This design was run with a modified .lib file in place of the original IHP SG13G2 PDK's. Gate delays, capacitances and power were changed (see the excerpt below), so these are not the results of the original IHP SG13G2. The PDK's .lef, .gds and wire RC files are unchanged.

File: src/rtl/mcpu_pkg.sv
// mcpu shared definitions: opcodes, FSM state encoding, ALU selector.
// Imported by the core and its ALU.
package mcpu_pkg;

   typedef enum logic [3:0] {
      S_FETCH1     = 4'd0,
      S_FETCH2     = 4'd1,
      S_FETCH3     = 4'd2,
      S_DECODE     = 4'd3,
      S_EXEC_RD    = 4'd4,
      S_EXEC_WB    = 4'd5,
      S_EXEC_STORE = 4'd6,
      S_EXEC_JUMP  = 4'd7,
      S_HALT       = 4'd8
   } state_t;

   localparam logic [3:0] OP_ADD   = 4'd0;
   localparam logic [3:0] OP_OR    = 4'd1;
   localparam logic [3:0] OP_LOAD  = 4'd2;
   localparam logic [3:0] OP_STORE = 4'd3;
   localparam logic [3:0] OP_JUMP  = 4'd4;
   localparam logic [3:0] OP_MUL   = 4'd5;
   localparam logic [3:0] OP_SUB   = 4'd6;
   localparam logic [3:0] OP_AND   = 4'd7;
   localparam logic [3:0] OP_JZ    = 4'd8;
   localparam logic [3:0] OP_HALT  = 4'd9;

   typedef enum logic [2:0] {
      ALU_ADD,
      ALU_OR,
      ALU_PASS,
      ALU_MUL,
      ALU_SUB,
      ALU_AND
   } alu_op_t;

   function automatic alu_op_t alu_sel(input logic [3:0] op);
      alu_op_t r;
      r = ALU_PASS;
      case (op)
         OP_ADD:  r = ALU_ADD;
         OP_OR:   r = ALU_OR;
         OP_MUL:  r = ALU_MUL;
         OP_SUB:  r = ALU_SUB;
         OP_AND:  r = ALU_AND;
         default: r = ALU_PASS;
      endcase
      return r;
   endfunction

   // Opcodes that read a memory operand before writing AC.
   function automatic logic is_rd(input logic [3:0] op);
      return (op == OP_ADD) || (op == OP_OR) || (op == OP_LOAD) ||
             (op == OP_MUL) || (op == OP_SUB) || (op == OP_AND);
   endfunction

endpackage

File: src/rtl/mcpu_alu.sv
// mcpu accumulator ALU: purely combinational, result truncated
// to DATA_W bits (wraps for ADD/SUB/MUL).
module mcpu_alu
   import mcpu_pkg::*;
#(
   parameter int DATA_W = 16
) (
   input  alu_op_t           op,
   input  logic [DATA_W-1:0] a,
   input  logic [DATA_W-1:0] b,
   output logic [DATA_W-1:0] y
);

   always_comb begin
      y = b;
      case (op)
         ALU_ADD:  y = a + b;
         ALU_OR:   y = a | b;
         ALU_MUL:  y = a * b;
         ALU_SUB:  y = a - b;
         ALU_AND:  y = a & b;
         default:  y = b;
      endcase
   end

endmodule

File: src/rtl/mcpu_core.sv
// mcpu multicycle accumulator core with req/ready memory port.
// Every output comes straight from a register.
module mcpu_core
   import mcpu_pkg::*;
#(
   parameter int          DATA_W   = 16,
   parameter int          ADDR_W   = 8,
   parameter int unsigned RESET_PC = 0
) (
   input  logic              clk,
   input  logic              rst,
   output logic              mem_req,
   output logic              mem_we,
   output logic [ADDR_W-1:0] mem_addr,
   output logic [DATA_W-1:0] mem_wdata,
   input  logic [DATA_W-1:0] mem_rdata,
   input  logic              mem_ready,
   output logic              halted,
   output logic              illegal,
   output logic [3:0]        state
);

   localparam logic [ADDR_W-1:0] PC0 = ADDR_W'(RESET_PC);

   state_t            st, st_n;
   logic [ADDR_W-1:0] pc, pc_n;
   logic [DATA_W-1:0] ir, ir_n;
   logic [DATA_W-1:0] mdr, mdr_n;
   logic [DATA_W-1:0] ac, ac_n;
   logic              req_n, we_n, ill_n, halt_n;
   logic [ADDR_W-1:0] addr_n;
   logic [DATA_W-1:0] wdata_n;
   logic [DATA_W-1:0] alu_y;
   logic [3:0]        opc;
   logic [ADDR_W-1:0] opnd;
   logic              xfer;
   alu_op_t           aop;
   logic              unused_ir;

   assign opc       = ir[DATA_W-1 -: 4];
   assign opnd      = ir[ADDR_W-1:0];
   assign aop       = alu_sel(opc);
   assign xfer      = mem_req & mem_ready;
   assign state     = st;
   assign unused_ir = ^ir;

   mcpu_alu #(
      .DATA_W(DATA_W)
   ) u_alu (
      .op(aop),
      .a (ac),
      .b (mdr),
      .y (alu_y)
   );

   always_comb begin
      st_n    = st;
      pc_n    = pc;
      ir_n    = ir;
      mdr_n   = mdr;
      ac_n    = ac;
      req_n   = mem_req;
      we_n    = mem_we;
      addr_n  = mem_addr;
      wdata_n = mem_wdata;
      ill_n   = illegal;
      halt_n  = halted;
      case (st)
         S_FETCH2: begin
            if (xfer) begin
               mdr_n = mem_rdata;
               req_n = 1'b0;
               pc_n  = pc + ADDR_W'(1);
               st_n  = S_FETCH3;
            end
         end
         S_FETCH3: begin
            ir_n = mdr;
            st_n = S_DECODE;
         end
         S_DECODE: begin
            unique case (1'b1)
               is_rd(opc): begin
                  addr_n = opnd;
                  req_n  = 1'b1;
                  st_n   = S_EXEC_RD;
               end
               (opc == OP_STORE): begin
                  addr_n  = opnd;
                  wdata_n = ac;
                  we_n    = 1'b1;
                  req_n   = 1'b1;
                  st_n    = S_EXEC_STORE;
               end
               (opc == OP_JUMP),
               (opc == OP_JZ && ac == '0):
                  st_n = S_EXEC_JUMP;
               (opc == OP_JZ && ac != '0):
                  st_n = S_FETCH1;
               (opc == OP_HALT): begin
                  st_n   = S_HALT;
                  halt_n = 1'b1;
               end
               default: begin
                  ill_n = 1'b1;
                  st_n  = S_FETCH1;
               end
            endcase
         end
         S_EXEC_RD: begin
            if (xfer) begin
               mdr_n = mem_rdata;
               req_n = 1'b0;
               st_n  = S_EXEC_WB;
            end
         end
         S_EXEC_WB: begin
            ac_n = alu_y;
            st_n = S_FETCH1;
         end
         S_EXEC_STORE: begin
            if (xfer) begin
               req_n = 1'b0;
               we_n  = 1'b0;
               st_n  = S_FETCH1;
            end
         end
         S_EXEC_JUMP: begin
            pc_n = opnd;
            st_n = S_FETCH1;
         end
         S_HALT: begin
            req_n  = 1'b0;
            halt_n = 1'b1;
         end
         // FETCH1, and any unused encoding recovers through it
         default: begin
            addr_n = pc;
            we_n   = 1'b0;
            req_n  = 1'b1;
            st_n   = S_FETCH2;
         end
      endcase
   end

   always_ff @(posedge clk or negedge rst) begin
      if (!rst) begin
         st        <= S_FETCH1;
         pc        <= PC0;
         ir        <= '0;
         mdr       <= '0;
         ac        <= '0;
         mem_req   <= 1'b0;
         mem_we    <= 1'b0;
         mem_addr  <= '0;
         mem_wdata <= '0;
         illegal   <= 1'b0;
         halted    <= 1'b0;
      end else begin
         st        <= st_n;
         pc        <= pc_n;
         ir        <= ir_n;
         mdr       <= mdr_n;
         ac        <= ac_n;
         mem_req   <= req_n;
         mem_we    <= we_n;
         mem_addr  <= addr_n;
         mem_wdata <= wdata_n;
         illegal   <= ill_n;
         halted    <= halt_n;
      end
   end

endmodule

File: config.mk
export PLATFORM = ihp-sg13g2
export DESIGN_NAME = mcpu_core
export DESIGN_NICKNAME = d
export VERILOG_FILES = /design/src/rtl/mcpu_pkg.sv /design/src/rtl/mcpu_alu.sv /design/src/rtl/mcpu_core.sv
export SDC_FILE = /design/constraint.sdc
export NUM_CORES = 1
export LEC_CHECK = 0
export ABC_AREA = 1
export ABC_CLOCK_PERIOD_IN_PS = 2400
export BUFFER_PORTS_ARGS = -buffer_cell sg13g2_buf_2
export CAP_MARGIN = 30
export CORE_MARGIN = 24
export CORE_UTILIZATION = 57
export DETAILED_ROUTE_END_ITERATION = 6
export LIB_FILES = /design/modified/sg13g2_stdcell_typ_1p20V_25C.lib
export MAX_ROUTING_LAYER = Metal4
export PLACE_DENSITY = 0.78
export SYNTH_ARGS = -nofsm -noshare
export SYNTH_HDL_FRONTEND = slang
export SYNTH_SLANG_ARGS = --single-unit
export TNS_END_PERCENT = 20
File: constraint.sdc
create_clock -name clk -period 2.4 [get_ports clk]
set_input_delay 0.48 -clock clk [delete_from_list [all_inputs] [get_ports clk]]
set_output_delay 0.48 -clock clk [all_outputs]
set_load 0.01 [all_outputs]
File: ihp-sg13g2_excerpts/config.mk
# From ihp-sg13g2/config.mk (excerpt)
# The design's config.mk overrides what is set with ?=.
export DONT_USE_CELLS += \
sg13g2_lgcp_1 \
sg13g2_sighold \
sg13g2_slgcp_1 \
sg13g2_dfrbp_2
export IO_PLACER_V ?= Metal2
export IO_PLACER_H ?= Metal3
export MIN_ROUTING_LAYER    ?= Metal2
export MAX_ROUTING_LAYER    ?= Metal5
File: ihp-sg13g2_excerpts/tech.lef
# From ihp-sg13g2/lef/sg13g2_tech.lef (excerpt)
LAYER Metal1
  TYPE ROUTING ;
  DIRECTION HORIZONTAL ;
  PITCH 0.42 ;
  WIDTH 0.16 ;
END Metal1
LAYER Metal2
  TYPE ROUTING ;
  DIRECTION VERTICAL ;
  PITCH 0.48 ;
  WIDTH 0.20 ;
END Metal2
LAYER Metal3
  TYPE ROUTING ;
  DIRECTION HORIZONTAL ;
  PITCH 0.42 ;
  WIDTH 0.20 ;
END Metal3
LAYER Metal4
  TYPE ROUTING ;
  DIRECTION VERTICAL ;
  PITCH 0.48 ;
  WIDTH 0.20 ;
END Metal4
LAYER Metal5
  TYPE ROUTING ;
  DIRECTION HORIZONTAL ;
  PITCH 0.42 ;
  WIDTH 0.20 ;
END Metal5
# From ihp-sg13g2/lef/sg13g2_stdcell.lef (excerpt)
SITE CoreSite
  CLASS CORE ;
  SIZE 0.48 BY 3.78 ;
END CoreSite
File: ihp-sg13g2_excerpts/setRC.tcl
# From ihp-sg13g2/setRC.tcl (excerpt)
# Resistance in kohm and capacitance in pF, per um of wire. Final timing uses extracted values instead.
set_layer_rc -layer Metal2 -resistance 2.53519E-03 -capacitance 1.69121E-04
set_layer_rc -layer Metal3 -resistance 1.54329E-03 -capacitance 1.82832E-04
set_layer_rc -layer Metal4 -resistance 6.31424E-04 -capacitance 1.66454E-04
set_layer_rc -layer Metal5 -resistance 6.84051E-04 -capacitance 8.57431E-05
set_wire_rc -signal -resistance 2.07259E-03 -capacitance 1.73072E-04
set_wire_rc -clock -resistance 2.48603E-03 -capacitance 1.44812E-04
File: ihp-sg13g2_excerpts/modified/cells.lib
/* modified .lib (not the original values) */
/* An excerpt, not the whole library; the values are the modified ones that the flow read. Cells:
   for some kinds of gate, the type with the most instances after synthesis (run 1). Some cells of
   the worst setup path after synthesis (run 1) are included. Delay tables are given for some arcs
   of that path, cut to the rows and columns near its slews and loads. Of an arc's conditions, only
   those that set its delay on the path are kept. The other tables are samples, cut to their first
   index points. Everything else is left out. */
/* /design/modified/sg13g2_stdcell_typ_1p20V_25C.lib (modified) */
library (sg13g2_stdcell_typ_1p20V_25C) {
  delay_model : table_lookup;
  capacitive_load_unit (1,pf);
  leakage_power_unit : "1pW";
  time_unit : "1ns";
  voltage_unit : "1V";
  input_threshold_pct_fall : 50;
  input_threshold_pct_rise : 50;
  nom_voltage : 1.2;
  output_threshold_pct_fall : 50;
  output_threshold_pct_rise : 50;
  slew_lower_threshold_pct_fall : 20;
  slew_lower_threshold_pct_rise : 20;
  slew_upper_threshold_pct_fall : 80;
  slew_upper_threshold_pct_rise : 80;
  power_lut_template (POWER_7x7ds1) {
    variable_1 : input_transition_time;
    variable_2 : total_output_net_capacitance;
  }
  lu_table_template (TIMING_DELAY_7x7ds1) {
    variable_1 : input_net_transition;
    variable_2 : total_output_net_capacitance;
  }
  power_lut_template (passive_POWER_7x1ds1) {
    variable_1 : input_transition_time;
  }
  cell (sg13g2_a21oi_1) {
    area : 9.072;
    cell_leakage_power : 215.217;
    pin (Y) {
      direction : "output";
      function : "!((A1*A2)+B1)";
      timing () {
        related_pin : "A1";
        timing_sense : negative_unate;
        timing_type : combinational;
        cell_rise (TIMING_DELAY_7x7ds1) {
          index_1 ("0.0186, 0.0966, 0.174");
          index_2 ("0.001, 0.0234");
          values ( \
            "0.0684889, 0.260906", \
            "0.106066, 0.308297", \
            "0.126635, 0.34814" \
          );
        }
      }
    }
    pin (A1) {
      direction : "input";
      capacitance : 0.00277281;
    }
    pin (A2) {
      direction : "input";
      capacitance : 0.00280553;
    }
    pin (B1) {
      direction : "input";
      capacitance : 0.00264803;
    }
  }
  cell (sg13g2_and2_1) {
    area : 9.072;
    cell_leakage_power : 258.707;
    pin (X) {
      direction : "output";
      function : "(A*B)";
      timing () {
        related_pin : "A";
        timing_sense : positive_unate;
        timing_type : combinational;
        cell_rise (TIMING_DELAY_7x7ds1) {
          index_1 ("0.0186, 0.0966, 0.174");
          index_2 ("0.001, 0.0234");
          values ( \
            "0.0616567, 0.125626", \
            "0.0915931, 0.156468", \
            "0.111238, 0.176881" \
          );
        }
      }
    }
    pin (A) {
      direction : "input";
      capacitance : 0.00305107;
    }
    pin (B) {
      direction : "input";
      capacitance : 0.00304334;
    }
  }
  cell (sg13g2_buf_1) {
    area : 7.2576;
    cell_leakage_power : 200.777;
    pin (X) {
      direction : "output";
      function : "A";
    }
    pin (A) {
      direction : "input";
      capacitance : 0.00237656;
    }
  }
  cell (sg13g2_buf_16) {
    area : 45.36;
    pin (X) {
      direction : "output";
      function : "A";
      timing () {
        related_pin : "A";
        timing_sense : positive_unate;
        timing_type : combinational;
        cell_rise (TIMING_DELAY_7x7ds1) {
          index_1 ("0.0186, 0.0966");
          index_2 ("0.001, 0.3744");
          values ( \
            "0.0492532, 0.114349", \
            "0.0823768, 0.148523" \
          );
        }
      }
    }
    pin (A) {
      direction : "input";
      capacitance : 0.0179024;
    }
  }
  cell (sg13g2_dfrbpq_1) {
    area : 48.9888;
    cell_leakage_power : 495.201;
    pin (Q) {
      direction : "output";
      function : "IQ";
      timing () {
        related_pin : "CLK";
        timing_sense : non_unate;
        timing_type : rising_edge;
        cell_rise (TIMING_DELAY_7x7ds1) {
          index_1 ("0.0186, 0.0966");
          index_2 ("0.001, 0.0234");
          values ( \
            "0.176633, 0.250358", \
            "0.219088, 0.293463" \
          );
        }
      }
    }
    pin (CLK) {
      direction : "input";
      capacitance : 0.0025758;
      internal_power () {
        rise_power (passive_POWER_7x1ds1) {
          index_1 ("0.0186, 0.0966, 0.174");
          values ( \
            "0.0138085, 0.0133256, 0.0133586" \
          );
        }
      }
    }
    pin (D) {
      direction : "input";
      capacitance : 0.00132025;
    }
    pin (RESET_B) {
      direction : "input";
      capacitance : 0.00473059;
    }
    ff (IQ,IQN) {
      clear : "RESET_B'";
      clocked_on : "CLK";
      next_state : "D";
    }
  }
  cell (sg13g2_inv_1) {
    area : 5.4432;
    cell_leakage_power : 117.186;
    pin (Y) {
      direction : "output";
      function : "!(A)";
      timing () {
        related_pin : "A";
        timing_sense : negative_unate;
        timing_type : combinational;
        cell_rise (TIMING_DELAY_7x7ds1) {
          index_1 ("0.0186, 0.0966, 0.174");
          index_2 ("0.001, 0.0234");
          values ( \
            "0.0283793, 0.117158", \
            "0.0549701, 0.175783", \
            "0.0682538, 0.222221" \
          );
        }
      }
    }
    pin (A) {
      direction : "input";
      capacitance : 0.00260938;
    }
  }
  cell (sg13g2_mux2_1) {
    area : 18.144;
    cell_leakage_power : 418.776;
    pin (X) {
      direction : "output";
      function : "(!S*A0)+(S*A1)";
      timing () {
        related_pin : "A0";
        timing_sense : positive_unate;
        timing_type : combinational;
        cell_rise (TIMING_DELAY_7x7ds1) {
          index_1 ("0.0186, 0.0966, 0.174");
          index_2 ("0.001, 0.0234, 0.039");
          values ( \
            "0.101869, 0.192928, 0.250164", \
            "0.147661, 0.239148, 0.296509", \
            "0.178822, 0.271461, 0.329006" \
          );
        }
      }
    }
    pin (A0) {
      direction : "input";
      capacitance : 0.00305861;
    }
    pin (A1) {
      direction : "input";
      capacitance : 0.00317307;
    }
    pin (S) {
      direction : "input";
      capacitance : 0.00555534;
    }
  }
  cell (sg13g2_nand2_1) {
    area : 7.2576;
    cell_leakage_power : 164.929;
    pin (Y) {
      direction : "output";
      function : "!(A*B)";
      internal_power () {
        related_pin : "B";
        rise_power (POWER_7x7ds1) {
          index_1 ("0.0186, 0.0966, 0.174");
          index_2 ("0.001, 0.0234, 0.039");
          values ( \
            "0.00234014, 0.00251714, 0.00248753", \
            "0.00215713, 0.00235383, 0.00236007", \
            "0.0022967, 0.00227985, 0.00232437" \
          );
        }
      }
    }
    pin (A) {
      direction : "input";
      capacitance : 0.00343426;
    }
    pin (B) {
      direction : "input";
      capacitance : 0.00354396;
    }
  }
  cell (sg13g2_nand2_2) {
    area : 10.8864;
    pin (Y) {
      direction : "output";
      function : "!(A*B)";
      timing () {
        related_pin : "A";
        timing_sense : negative_unate;
        timing_type : combinational;
        cell_rise (TIMING_DELAY_7x7ds1) {
          index_1 ("0.0186, 0.0966, 0.174");
          index_2 ("0.001, 0.0468");
          values ( \
            "0.0198315, 0.0840923", \
            "0.0378027, 0.125471", \
            "0.0464861, 0.158074" \
          );
        }
      }
    }
    pin (A) {
      direction : "input";
      capacitance : 0.00665403;
    }
    pin (B) {
      direction : "input";
      capacitance : 0.00679862;
    }
  }
  cell (sg13g2_nor2_1) {
    area : 7.2576;
    cell_leakage_power : 167.505;
    pin (Y) {
      direction : "output";
      function : "!(A+B)";
    }
    pin (A) {
      direction : "input";
      capacitance : 0.00261498;
    }
    pin (B) {
      direction : "input";
      capacitance : 0.00251039;
    }
  }
  cell (sg13g2_nor2b_2) {
    area : 12.7008;
    pin (Y) {
      direction : "output";
      function : "!(A+!B_N)";
      timing () {
        related_pin : "A";
        timing_sense : negative_unate;
        timing_type : combinational;
        cell_fall (TIMING_DELAY_7x7ds1) {
          index_1 ("0.0186, 0.0966, 0.174");
          index_2 ("0.001, 0.0468");
          values ( \
            "0.0234611, 0.0891679", \
            "0.0459757, 0.143222", \
            "0.0578229, 0.183871" \
          );
        }
      }
    }
    pin (A) {
      direction : "input";
      capacitance : 0.00487762;
    }
    pin (B_N) {
      direction : "input";
      capacitance : 0.0023052;
    }
  }
  cell (sg13g2_o21ai_1) {
    area : 9.072;
    cell_leakage_power : 253.28;
    pin (Y) {
      direction : "output";
      function : "!((A1+A2)*B1)";
      timing () {
        related_pin : "A1";
        timing_sense : negative_unate;
        timing_type : combinational;
        cell_rise (TIMING_DELAY_7x7ds1) {
          index_1 ("0.0186, 0.0966");
          index_2 ("0.001, 0.0234, 0.039");
          values ( \
            "0.0568153, 0.190083, 0.281336", \
            "0.0810461, 0.217627, 0.309121" \
          );
        }
      }
    }
    pin (A1) {
      direction : "input";
      capacitance : 0.00330412;
    }
    pin (A2) {
      direction : "input";
      capacitance : 0.00327379;
    }
    pin (B1) {
      direction : "input";
      capacitance : 0.00314544;
    }
  }
  cell (sg13g2_or2_1) {
    area : 9.072;
    cell_leakage_power : 201.066;
    pin (X) {
      direction : "output";
      function : "(A+B)";
      timing () {
        related_pin : "A";
        timing_sense : positive_unate;
        timing_type : combinational;
        cell_rise (TIMING_DELAY_7x7ds1) {
          index_1 ("0.0186, 0.0966");
          index_2 ("0.001, 0.0234");
          values ( \
            "0.0738404, 0.160267", \
            "0.122525, 0.209637" \
          );
        }
      }
    }
    pin (A) {
      direction : "input";
      capacitance : 0.00229594;
    }
    pin (B) {
      direction : "input";
      capacitance : 0.00213632;
    }
  }
  cell (sg13g2_xnor2_1) {
    area : 14.5152;
    cell_leakage_power : 301.889;
    pin (Y) {
      direction : "output";
      function : "!(A^B)";
      internal_power () {
        related_pin : "B";
        rise_power (POWER_7x7ds1) {
          index_1 ("0.0186, 0.0966");
          index_2 ("0.001, 0.0234");
          values ( \
            "0.00715919, 0.00712944", \
            "0.00685572, 0.00699761" \
          );
        }
      }
    }
    pin (A) {
      direction : "input";
      capacitance : 0.00500339;
    }
    pin (B) {
      direction : "input";
      capacitance : 0.0045286;
    }
  }
  cell (sg13g2_xor2_1) {
    area : 14.5152;
    pin (X) {
      direction : "output";
      function : "(A^B)";
      timing () {
        related_pin : "A";
        timing_sense : positive_unate;
        timing_type : combinational;
        when : "!B";
        cell_rise (TIMING_DELAY_7x7ds1) {
          index_1 ("0.0186, 0.0966");
          index_2 ("0.001, 0.0234");
          values ( \
            "0.0574683, 0.164512", \
            "0.0869616, 0.193463" \
          );
        }
      }
    }
    pin (A) {
      direction : "input";
      capacitance : 0.00511329;
    }
    pin (B) {
      direction : "input";
      capacitance : 0.00457069;
    }
  }
}
(results with the modified .lib)
# After elaboration in Yosys (flattened, before gate mapping)
# Cells that the tools add are included.
# totals
wordCells,100
out_inout_bits,32
regBits,88
# op_classes
n_reduce_logical,31
add_sub_neg,3
bitwise,8
muxes,18
n_mul,1
eq_ne,28
# ops
cell,n
one-hot mux 16 bit (5 select lines),1
"== test 4 x 3 -> 1 bit, second input constant",8
one-hot mux 8 bit (2 select lines),2
one-hot mux 4 bit (7 select lines),1
adder 16 bit,1
AND 16 bit,1
"== test 4 x 2 -> 1 bit, second input constant",4
zero test 16 bit,1
multiplier 16 x 16 -> 16 bit,1
two-way mux 8 bit,2
bitwise OR 16 bit,1
one-hot mux 4 bit (4 select lines),1
nonzero test 16 bit,1
subtractor 16 bit,1
one-hot mux 3 bit (5 select lines),1
"== test 4 bit, second input constant",3
two-way mux 4 bit,3
"!= test 2 bit, second input constant",6
AND reduction 2 bit,6
OR reduction 6 bit,2
"adder 8 x 1 -> 8 bit, second input constant",1
"== test 4 x 1 -> 1 bit, second input constant",2
OR reduction 2 bit,4
OR reduction 7 bit,1
18 further kinds,34

# Logic depth before layout (Yosys ltp)
# Gate-level depths: netlist (run 1).
# depth
depth_word,9
depth_mapped,31
ltp_nobuf,30

# By module
# From an unflattened synthesis (run 1), not the netlist that was laid out.
# unflattened
cells_unflattened,1372
hier_area_um2,16896.9
# by_module_without_submodules
mod,cells_per_inst,instances,seq_area_each_um2,area_per_inst_um2
mcpu_alu,986,1,0.0,10055.0
mcpu_core,386,1,4115.1,6842.0

# Worst setup path before layout (run 1)
# No wires, ideal clock.
# synth_timing
path_type,flip-flop to flip-flop
startpoint,reg mdr[6]
endpoint,reg ac[15]
t_arrival_ns,2.303
setup_ns,0.135
required_ns,2.265
stages_incl_launch_ff,27
n_path_buf,2
period_less_slack_ns,2.438
setup_slack_ns,-0.038
cell_sequence,dfrbpq_1 buf_16 buf_8 nand2_2 xnor2_1 xnor2_1 xor2_1 xor2_1 xnor2_1 xnor2_1 xnor2_1 xor2_1 xor2_1 xor2_1 xnor2_1 xor2_1 nand3_1 nand2_2 nand3_1 nand2_2 nand2_2 nand2_2 nand2_2 xnor2_1 nor2b_2 nor2b_2 nor2b_2
# synth_between
elab_chain_len,2
# synth_lines
item,line,rtl
from (decl),mcpu_core.sv:28,"logic [DATA_W-1:0] mdr, mdr_n;"
from (signal assigned),mcpu_core.sv:163,mdr <= mdr_n;
multiplier 16 x 16 -> 16 bit (tied with other cells),mcpu_alu.sv:19,ALU_MUL: y = a * b;
one-hot mux 16 bit (5 select lines) *,mcpu_alu.sv:16,case (op)
to (signal assigned),mcpu_core.sv:164,ac <= ac_n;
to (decl),mcpu_core.sv:29,"logic [DATA_W-1:0] ac, ac_n;"
# Mark *: on every way between the ends. The rest lies on a longest branch, timed or not.
# A chain may end at the register's enable or synchronous reset.

# Final worst setup path (run 1)
# layout_timing
startpoint,reg mdr[6]
endpoint,reg ac[13]
# Same word-level chain as after synthesis.

# Cells and area after synthesis (run 1), for the excerpt's cell types
# synth_cell_usage
cell_type,n,total_area_um2
nand2_1,309,2242.6
xnor2_1,142,2061.2
nor2_1,140,1016.1
o21ai_1,117,1061.4
xor2_1,113,1640.2
dfrbpq_1,84,4115.1
inv_1,81,440.9
a21oi_1,56,508.0
buf_1,26,188.7
and2_1,23,208.7
nand2_2,11,119.8
buf_16,6,272.2
nor2b_2,5,63.5
or2_1,3,27.2
mux2_1,2,36.3
other types (20),221,2421.3
total,1339,16423.0

# Cell delays on the worst setup path before layout (run 1)
# No wires, ideal clock.
# synth_launch
path_type,flip-flop to flip-flop
launch_clk_at_ns,0.0000
# synth_path_arcs
cell_type,pins,edges,input_slew_ns,fanout,output_load_pF,cell_delay_ns,t_out_ns
dfrbpq_1,CLK -> Q,rise -> rise,0.0000,1,0.0182,0.2230,0.2230
buf_16,A -> X,rise -> rise,0.0940,5,0.0307,0.0865,0.3095
buf_8,A -> X,rise -> rise,0.0221,10,0.0467,0.0664,0.3759
nand2_2,B -> Y,rise -> fall,0.0322,2,0.0082,0.0521,0.4280
xnor2_1,A -> Y,fall -> rise,0.0365,2,0.0072,0.0783,0.5063
xnor2_1,B -> Y,rise -> rise,0.0784,2,0.0089,0.0941,0.6004
xor2_1,A -> X,rise -> rise,0.0877,2,0.0081,0.1175,0.7178
xor2_1,B -> X,rise -> rise,0.0787,2,0.0083,0.1131,0.8309
xnor2_1,B -> Y,rise -> rise,0.0796,2,0.0080,0.0917,0.9226
xnor2_1,B -> Y,rise -> rise,0.0827,2,0.0071,0.0906,1.0132
xnor2_1,B -> Y,rise -> rise,0.0775,2,0.0081,0.0912,1.1045
xor2_1,B -> X,rise -> rise,0.0831,2,0.0081,0.1138,1.2182
[3 not listed],-,-,-,-,-,-,-
xor2_1,B -> X,rise -> rise,0.0832,2,0.0064,0.1056,1.6413
nand3_1,B -> Y,rise -> fall,0.0688,3,0.0126,0.1389,1.7802
nand2_2,A -> Y,fall -> rise,0.1258,3,0.0097,0.0594,1.8396
nand3_1,A -> Y,rise -> fall,0.0478,1,0.0065,0.0856,1.9252
nand2_2,A -> Y,fall -> rise,0.0807,2,0.0113,0.0528,1.9780
nand2_2,A -> Y,rise -> fall,0.0431,1,0.0065,0.0459,2.0239
nand2_2,A -> Y,fall -> rise,0.0353,1,0.0068,0.0324,2.0563
nand2_2,A -> Y,rise -> fall,0.0283,1,0.0045,0.0371,2.0934
xnor2_1,B -> Y,fall -> fall,0.0280,1,0.0047,0.0729,2.1663
nor2b_2,A -> Y,fall -> rise,0.0414,1,0.0050,0.0574,2.2237
nor2b_2,A -> Y,rise -> fall,0.0502,1,0.0047,0.0390,2.2627
nor2b_2,A -> Y,fall -> rise,0.0299,1,0.0013,0.0405,2.3032
# synth_path_end
t_arrival_ns,2.3032
required_ns,2.2655
setup_slack_ns,-0.0378

(results with the modified .lib)
==> qor.txt, run 1 <==
Outcome - finished with violations
Failing checks - fanout limit, setup timing
Final Util - 0.744
Largest net degree at the start of global routing - 17
Global route overflow - 0
# diodes - 0
Top-level port count - 51
Remaining DRCs - 0
Count leader, synth - nand2_1
Crit path kind - reg -> reg
Reg2reg path depth - 21
Worst slew pin tran - 356 ps
First-pass iteration count of the detailed router - 5
Vias/cell - 5.68
Share of cells above drive strength 1 - 0.108
Hold Crit Class - reg -> reg
Clk sink count - 84
HPWL Detailed - 33.0 mm
Drt wl/cell - 22.4 um
Top FF cell, synth - dfrbpq_1
Tot GR Track Use - 0.157
Vias in the first global route - 9975
Max cap viols - 0
Crit Path Max Fanout - 4
Fmax - 355 MHz
Fin. Hold Viols - 0
Final min period - 2820 ps
Rel. slew slack - 0.858
Worst Path Required - 2510 ps
Initial antenna violation count - 0
Initial Util - 0.583
Chip width - 218 um
Skew-Pair Late Insertion Delay - 260 ps
Via count - 10600
Post-DP Area - 19600 um^2
Die Y - 218 um
RSZ-0062 raised after global routing - yes
Max-fanout violation count - 1
Area leader, netlist - dfrbpq_1
Syn-to-layout area delta - 27.6%
Htree depth - 4
Seq cells post-synth - 84
Iter 0 DRT Violations - 777
Root Buffer Master - buf_8
Row count - 44
Critical Path End Type - register
Global-route wire length before repair - 64.0 mm
R2R setup slack - -420 ps
Tap Count - 0
Worst Setup SP - mdr[6]
CORE AREA - 28200 um^2
Clk pin slew, worst setup/hold paths - 20 ps
Post-Syn Nets - 1358
Mapped Cells - 1339
Worst hold slack - 308 ps
CTS Buf Count - 17
Post-route ant nets - 0
CTS tree - built
Worst hold endpoint - mem_wdata[9]
Critical path startpoint category - register
Final worst-path setup slack - -417 ps
I/O Buffers - 50
Setup Skew - 8.84 ps
Final instance area - 21000 um^2
Synth warn - 1
Synth top area cells - dfrbpq_1 25%, nand2_1 14%, xnor2_1 13%
Die Footprint - 47400 um^2
Final std cells w/o fill - 1866
Hold depth - 2
Final #Nets - 1872
WL final - 41.8 mm
Clk buf depth - 2
# setup viols final - 7
Synth cell count leaders - 309 x nand2_1, 142 x xnor2_1, 140 x nor2_1, 117 x o21ai_1, 113 x xor2_1
Unique cell type count in the Yosys netlist - 35
Critical Path AT - 2920 ps
Sequential-to-total area share from yosys stat - 0.251
R2r endpoint - ac[13]
Synth top area share - 0.251
Placed cells - 1793
Post-Syn Area - 16400 um^2
Min-delay src - mem_wdata[9]
Slew Viols, Final - 0
RR Startpoint - mdr[6]
Mapped Avg Cell Area - 12.3 um^2
Fin crit share - 1.17
Routability cong. - 0.656
-- cells in the final DEF (no fill, tap or decap), drive strengths merged --
cell type and instances:
a21o 20, nand4 6, o21ai 117, a21oi 56, nor2 147, nor4 14, mux2 2, xnor2 142
nor2b 24, buf 584, a221oi 3, or2 4, xor2 113, nand2b 48, inv 97, and3 2
and2 23, nand3b 3, nand3 19, dfrbpq 84, nand2 320, a22oi 25, nor3 13
-- cells by family (layout without fill, tap and decap cells) --
logic type / after synthesis / after routing / synth area share
xor+xnor: 255 / 255 / 0.225
mux: 2 / 2 / 0.00221
buf+inv: 154 / 681 / 0.0903
compound gates: 221 / 221 / 0.130
simple gates: 623 / 623 / 0.301
flops: 84 / 84 / 0.251
-- registers in the layout, summed over array words and instances (netlist names) --
signal and cells:
mem_wdata 16, illegal 1, mdr 16, state 4, ir 12, mem_we 1
pc 8, mem_req 1, halted 1, mem_addr 8, ac 16
-- per-stage QoR --
| stage | worst slack [ps] | TNS [ps] |
|---|---|---|
| floorplan | -1.53 | -1.53 |
| global placement | -302 | -1240 |
| detailed placement | -406 | -1900 |
| CTS | -356 | -1760 |
| global route | -612 | -3460 |
| finish | -417 | -2050 |
-- worst max-delay path: stages (launching register included) --
cell and delay, ps:
dfrbpq_2 260, buf_2 110, inv_4 40, nor2_2 110, xnor2_1 110, xor2_1 150
xor2_1 140, xor2_1 130, xnor2_1 100, a21o_1 210, xor2_1 140, xor2_1 140
xor2_1 150, xor2_1 140, xnor2_1 110, nand2b_1 120, and2_2 120, buf_1 70
xnor2_1 90, nor2_2 60, nor2_1 80, a22oi_1 90
-- per-layer routing --
metal	wire, um	GRT usage	up-vias
Metal2	20500	0.284	4648
Metal1	-	-	5364
Metal3	17500	0.173	581
Metal5	0	-	-
Metal4	3870	0.00996	0
-- final cells by class --
type,instances,area (um^2)
Clock buffer,32,880
Fill cell,1345,7220
Inverter,97,591
Multi-Input combinational cell,1101,10900
Sequential cell,84,4130
Timing Repair Buffer,552,4420
-- timing repair --
item / CTS / global route
endpoints found under the hold margin: 0 / 0
gates resized for setup: 7 / 30
endpoints found under the setup margin: 7 / 9
hold buffers: 0 / 0
setup buffers: 17 / 25
gates cloned: 0 / 0
pin swaps: 17 / 44
-- how the worst max path moves through the flow --
stage / cells past startpoint / slack, ps / endpoint
floorplan: 27 / -2 / ac[15]
CTS: 23 / -360 / ac[14]
global route: 24 / -610 / ac[14]
detailed placement: 21 / -410 / ac[13]
finish: 21 / -420 / ac[13]
global placement: 25 / -300 / ac[14]
Power of run 1 is not shown: default switching activity piles up to over one toggle a cycle in this logic, so the estimate is an artifact.
==> run 2, diff against run 1 <==
BUFFER_PORTS_ARGS = -buffer_cell sg13g2_buf_1   (was -buffer_cell sg13g2_buf_2)
(results with the modified .lib)
==> qor.txt, run 2 (synthesized netlist as in run 1, its figures left out) <==
Outcome - finished with violations (unchanged)
Failing checks - fanout limit, setup timing (unchanged)
HPWL Detailed - 33.1 mm (was 33.0 mm)
Initial Util - 0.583 (unchanged)
Global route overflow - 0 (unchanged)
Top cell family by delay on the critical path - XOR/XNOR gates (unchanged)
Largest net degree at the start of global routing - 17 (unchanged)
Top Registers - ac (16), mdr (16), mem_wdata (16) (unchanged)
Routability cong. - 0.667 (was 0.656)
Initial antenna violation count - 0 (unchanged)
Share of cells above drive strength 1 - 0.0816 (was 0.108)
WL Metal2 - 20.1 mm (was 20.5 mm)
I/O Buffers - 50 (unchanged)
Final instance area - 21000 um^2 (about the same)
CORE AREA - 28200 um^2 (unchanged)
Buf+Inv Stages, Crit Path - 4 (was 3)
Chip width - 218 um (unchanged)
Slowest stage delay, CP - 250 ps (was 260 ps)
Final worst-path setup slack - -509 ps (was -417 ps)
R2r endpoint - ac[15] (was ac[13])
CTS tree - built (unchanged)
Crit Path Max Fanout - 7 (was 4)
Worst Setup SP - ac[1] (was mdr[6])
Syn-to-layout area delta - 27.8% (was 27.6%)
Worst hold endpoint - illegal (was mem_wdata[9])
Die Y - 218 um (unchanged)
R2R setup slack - -510 ps (was -420 ps)
Via count - 10800 (was 10600)
Max-fanout violation count - 1 (unchanged)
Die Footprint - 47400 um^2 (unchanged)
Crit path kind - reg -> reg (unchanged)
Max cap viols - 0 (unchanged)
Leading cell type in the layout, fill and taps excluded - buf_1 (unchanged)
Hold-fix buffers at CTS - 0 (unchanged)
Clk pin slew, worst setup/hold paths - 30 ps (was 20 ps)
Fmax - 344 MHz (was 355 MHz)
# diodes - 0 (unchanged)
Rel. slew slack - 0.711 (was 0.858)
Global-route wire length before repair - 65.7 mm (was 64.0 mm)
Htree depth - 4 (unchanged)
DR WL Metal3 - 17.4 mm (was 17.5 mm)
Reg2reg path depth - 30 (was 21)
Iter 0 DRT Violations - 677 (was 777)
Slew Viols, Final - 0 (unchanged)
Critical Path End Type - register (unchanged)
Vias in the first global route - 10200 (was 9975)
Final #Nets - 1894 (was 1872)
Most frequent cells in the layout - 534 x buf_1, 297 x nand2_1, 142 x xnor2_1 (was 458 x buf_1, 300 x nand2_1, 142 x xnor2_1)
Final min period - 2910 ps (was 2820 ps)
Critical path startpoint category - register (unchanged)
Root Buffer Master - buf_8 (unchanged)
Setup TNS - -2770 ps (was -2050 ps)
RR Startpoint - ac[1] (was mdr[6])
Min-delay src - illegal (was mem_wdata[9])
Clk buf depth - 2 (unchanged)
First-pass iteration count of the detailed router - 5 (unchanged)
Worst slew pin tran - 726 ps (was 356 ps)
Final Util - 0.745 (was 0.744)
Drt wl/cell - 22.5 um (was 22.4 um)
Tot GR Track Use - 0.162 (was 0.157)
# setup viols final - 7 (unchanged)
Fill cell count - 1326 (was 1345)
WL final - 42.5 mm (was 41.8 mm)
Hold Crit Class - reg -> reg (unchanged)
Fin. Hold Viols - 0 (unchanged)
Worst Path Required - 2520 ps (was 2510 ps)
Post-route ant nets - 0 (unchanged)
Critical Path AT - 3030 ps (was 2920 ps)
Vias/cell - 5.74 (was 5.68)
Top-level port count - 51 (unchanged)
Remaining DRCs - 0 (unchanged)
Clk sink count - 84 (unchanged)
RSZ-0062 raised after global routing - yes (unchanged)
Post-DP Area - 19500 um^2 (was 19600 um^2)
Tap Count - 0 (unchanged)
Row count - 44 (unchanged)
Fin crit share - 1.21 (was 1.17)
Hold depth - 1 (was 2)
Routed Metal4 length - 4.93 mm (was 3.87 mm)
Setup Skew - 16.1 ps (was 8.84 ps)
Skew-Pair Late Insertion Delay - 270 ps (was 260 ps)
CTS Buf Count - 17 (unchanged)
CP Depth - 30 (was 21)
CP max-delay cell - dfrbpq_2 (unchanged)
## run 2: cell types whose count changed in the layout (fill, tap and decap cells not counted), moves of 2 or more
cell / delta
buf_4: -4
buf_8: -2
inv_4: -2
buf_1: +76
buf_2: -49
nand2_1: -3
inv_1: -3
nand2_2: +3
inv_2: +5
## run 2: what timing repair did
action                                  4_1_cts  5_1_grt
gates resized for setup                      22       17
endpoints found under the setup margin        7        9
setup buffers                                39       21
pin swaps                                    34       45
## run 2: worst max-delay path by stage
| stage | end |
|---|---|
| final | ac[15] |
| after global placement | ac[13] |
| after detailed placement | ac[14] |
| after global routing | ac[15] |
| after floorplan | ac[15] |
| after CTS | ac[13] |
## run 2: per-layer routing
layer | part of all wire | vias to the layer above | track usage
Metal1 | - | 5402 | -
Metal2 | 0.47 | 4802 | 0.291
Metal3 | 0.41 | 629 | 0.173
Metal4 | 0.12 | 0 | 0.0173
Metal5 | 0 | - | -
## run 2: metrics by stage
stage          std cells  hold slack (ps)  setup slack (ps)
2_1_floorplan       1339              287             -1.53
3_3_place_gp        1797              296              -284
3_5_place_dp        1797              299              -363
4_1_cts             1866              307              -355
5_1_grt             1887              325              -784
6_report            1887              303              -509
## run 2: cell type report
type / count / area (um^2) / share of cell area
clock buffers: 31 / 873 / 0.0416
repair buffers: 574 / 4430 / 0.211
flip-flops and latches: 84 / 4130 / 0.197
multi-input cells: 1101 / 11000 / 0.522
inverters: 97 / 590 / 0.0281
## run 2: worst reg2reg max path, delay by kind of cell (launching register included)
kind                      cells  stage delay, ps
buffers and inverters         4             340
xor gates and xnor gates     10            1170
and+or+nand+nor              16            1000
DFF                           1             250
Power of run 2 is left out for the same reason.
==> run 3, diff against run 2 <==
SETUP_SLACK_MARGIN = 0.4   (was not set)
SLEW_MARGIN = 20   (was not set)
(results with the modified .lib)
==> qor.txt, run 3 (synthesized netlist as in run 1, its figures left out) <==
Setup Skew - 15.9 ps (was 16.1 ps)
Leading cell type in the layout, fill and taps excluded - buf_1 (unchanged)
First-pass iteration count of the detailed router - 5 (unchanged)
Drt wl/cell - 22.6 um (was 22.5 um)
Max cap viols - 0 (unchanged)
Fmax - 338 MHz (was 344 MHz)
Fin crit share - 1.23 (was 1.21)
Row count - 44 (unchanged)
Final worst-path setup slack - -560 ps (was -509 ps)
Final #Nets - 1907 (was 1894)
Via count - 10900 (was 10800)
Rel. slew slack - 0.718 (was 0.711)
Crit path kind - reg -> reg (unchanged)
# setup viols final - 8 (was 7)
Hold-fix buffers at CTS - 0 (unchanged)
Die Footprint - 47400 um^2 (unchanged)
Top Registers - ac (16), mdr (16), mem_wdata (16) (unchanged)
Initial Util - 0.583 (unchanged)
Clk sink count - 84 (unchanged)
Remaining DRCs - 0 (unchanged)
Critical path startpoint category - register (unchanged)
Htree depth - 4 (unchanged)
Routability cong. - 0.667 (unchanged)
WL final - 42.9 mm (was 42.5 mm)
Critical Path AT - 3040 ps (was 3030 ps)
Hold Crit Class - reg -> reg (unchanged)
Tap Count - 0 (unchanged)
Iter 0 DRT Violations - 692 (was 677)
Die Y - 218 um (unchanged)
Critical Path End Type - register (unchanged)
Clk buf depth - 2 (unchanged)
Most frequent cells in the layout - 538 x buf_1, 295 x nand2_1, 142 x xnor2_1 (was 534 x buf_1, 297 x nand2_1, 142 x xnor2_1)
Skew-Pair Late Insertion Delay - 270 ps (about the same)
Vias/cell - 5.73 (was 5.74)
Failing checks - fanout limit, setup timing (unchanged)
Outcome - finished with violations (unchanged)
Global route overflow - 0 (unchanged)
Placed cells - 1797 (unchanged)
Slew Viols, Final - 0 (unchanged)
Tot GR Track Use - 0.162 (about the same)
Vias in the first global route - 10300 (was 10200)
Worst slew pin tran - 706 ps (was 726 ps)
Worst hold slack - 303 ps (about the same)
Dpl ws - -363 ps (unchanged)
Crit Path Max Fanout - 5 (was 7)
Worst Path Required - 2480 ps (was 2520 ps)
Largest net degree at the start of global routing - 17 (unchanged)
HPWL Detailed - 33.1 mm (unchanged)
CTS tree - built (unchanged)
Top-level port count - 51 (unchanged)
CTS Buf Count - 17 (unchanged)
Initial antenna violation count - 0 (unchanged)
Global-route wire length before repair - 66.0 mm (was 65.7 mm)
Share of cells above drive strength 1 - 0.0911 (was 0.0816)
CORE AREA - 28200 um^2 (unchanged)
Final min period - 2960 ps (was 2910 ps)
Syn-to-layout area delta - 28.8% (was 27.8%)
Max-fanout violation count - 1 (unchanged)
Clk pin slew, worst setup/hold paths - 30 ps (about the same)
Root Buffer Master - buf_8 (unchanged)
# diodes - 0 (unchanged)
Chip width - 218 um (unchanged)
I/O Buffers - 50 (unchanged)
Fin. Hold Viols - 0 (unchanged)
Post-route ant nets - 0 (unchanged)
RSZ-0062 raised after global routing - yes (unchanged)
Final std cells w/o fill - 1900 (was 1887)
## run 3: changes by cell type in the layout (fill, tap and decap cells not counted), sizes merged
cell,delta
buf,+13
## run 3: worst paths after layout
check | from | end | slack, ps | cells after the start
setup reg to reg | mdr[6] | ac[13] | -560 | 24
setup / recovery | mdr[6] | ac[13] | -560 | 24
max in group asynchronous | rst | halted | 1330 | 4
min in group asynchronous | rst | mdr[2] | 500 | 1
hold / removal | illegal | illegal | 300 | 1
hold reg to reg | illegal | illegal | 300 | 1
## run 3: area by class of cell
type                            count  area [um^2]
Multi-Input combinational cell   1101        11000
Fill cell                        1306         7030
Timing Repair Buffer              587         4540
Sequential cell                    84         4130
Clock buffer                       31          873
Inverter                           97          591
## run 3: timing repair
action | 4_1_cts | 5_1_grt
setup buffers | 40 | 32
setup endpoints to repair | 10 | 28
pin swaps | 33 | 44
gates resized for setup | 27 | 30
## run 3: critical path, stage by stage (launching register included)
cell      delay (ps)
dfrbpq_2         250
buf_2             90
buf_8             70
inv_4             30
nor2_2           120
xnor2_1          110
xor2_1           180
xor2_1           200
xor2_1           130
xnor2_1          100
xor2_1           120
xor2_1           150
xnor2_1          120
xnor2_1          120
xor2_1           130
xor2_1            90
buf_1             80
o21ai_1           80
and2_1           100
nand2_2           70
buf_1             80
xnor2_1           80
nor2_2            70
nor2_2            70
a22oi_1          140
## run 3: layer usage
metal	up-vias	routed length [um]	track usage	part of all wire
Metal5	-	0	-	0
Metal3	639	17600	0.174	0.41
Metal4	0	4860	0.0172	0.11
Metal2	4811	20400	0.292	0.48
Metal1	5443	-	-	-
## run 3: through the flow
| stage | cell area, um^2 | setup TNS, ps | utilization |
|---|---|---|---|
| detailed placement | 19500 | -1950 | 0.692 |
| finish | 21200 | -3260 | 0.751 |
| global placement | 19500 | -1280 | 0.692 |
| floorplan | 16400 | -1.53 | - |
| CTS | 20800 | -1900 | 0.738 |
| global route | 21200 | -5410 | 0.751 |
Power of run 3 is left out for the same reason.
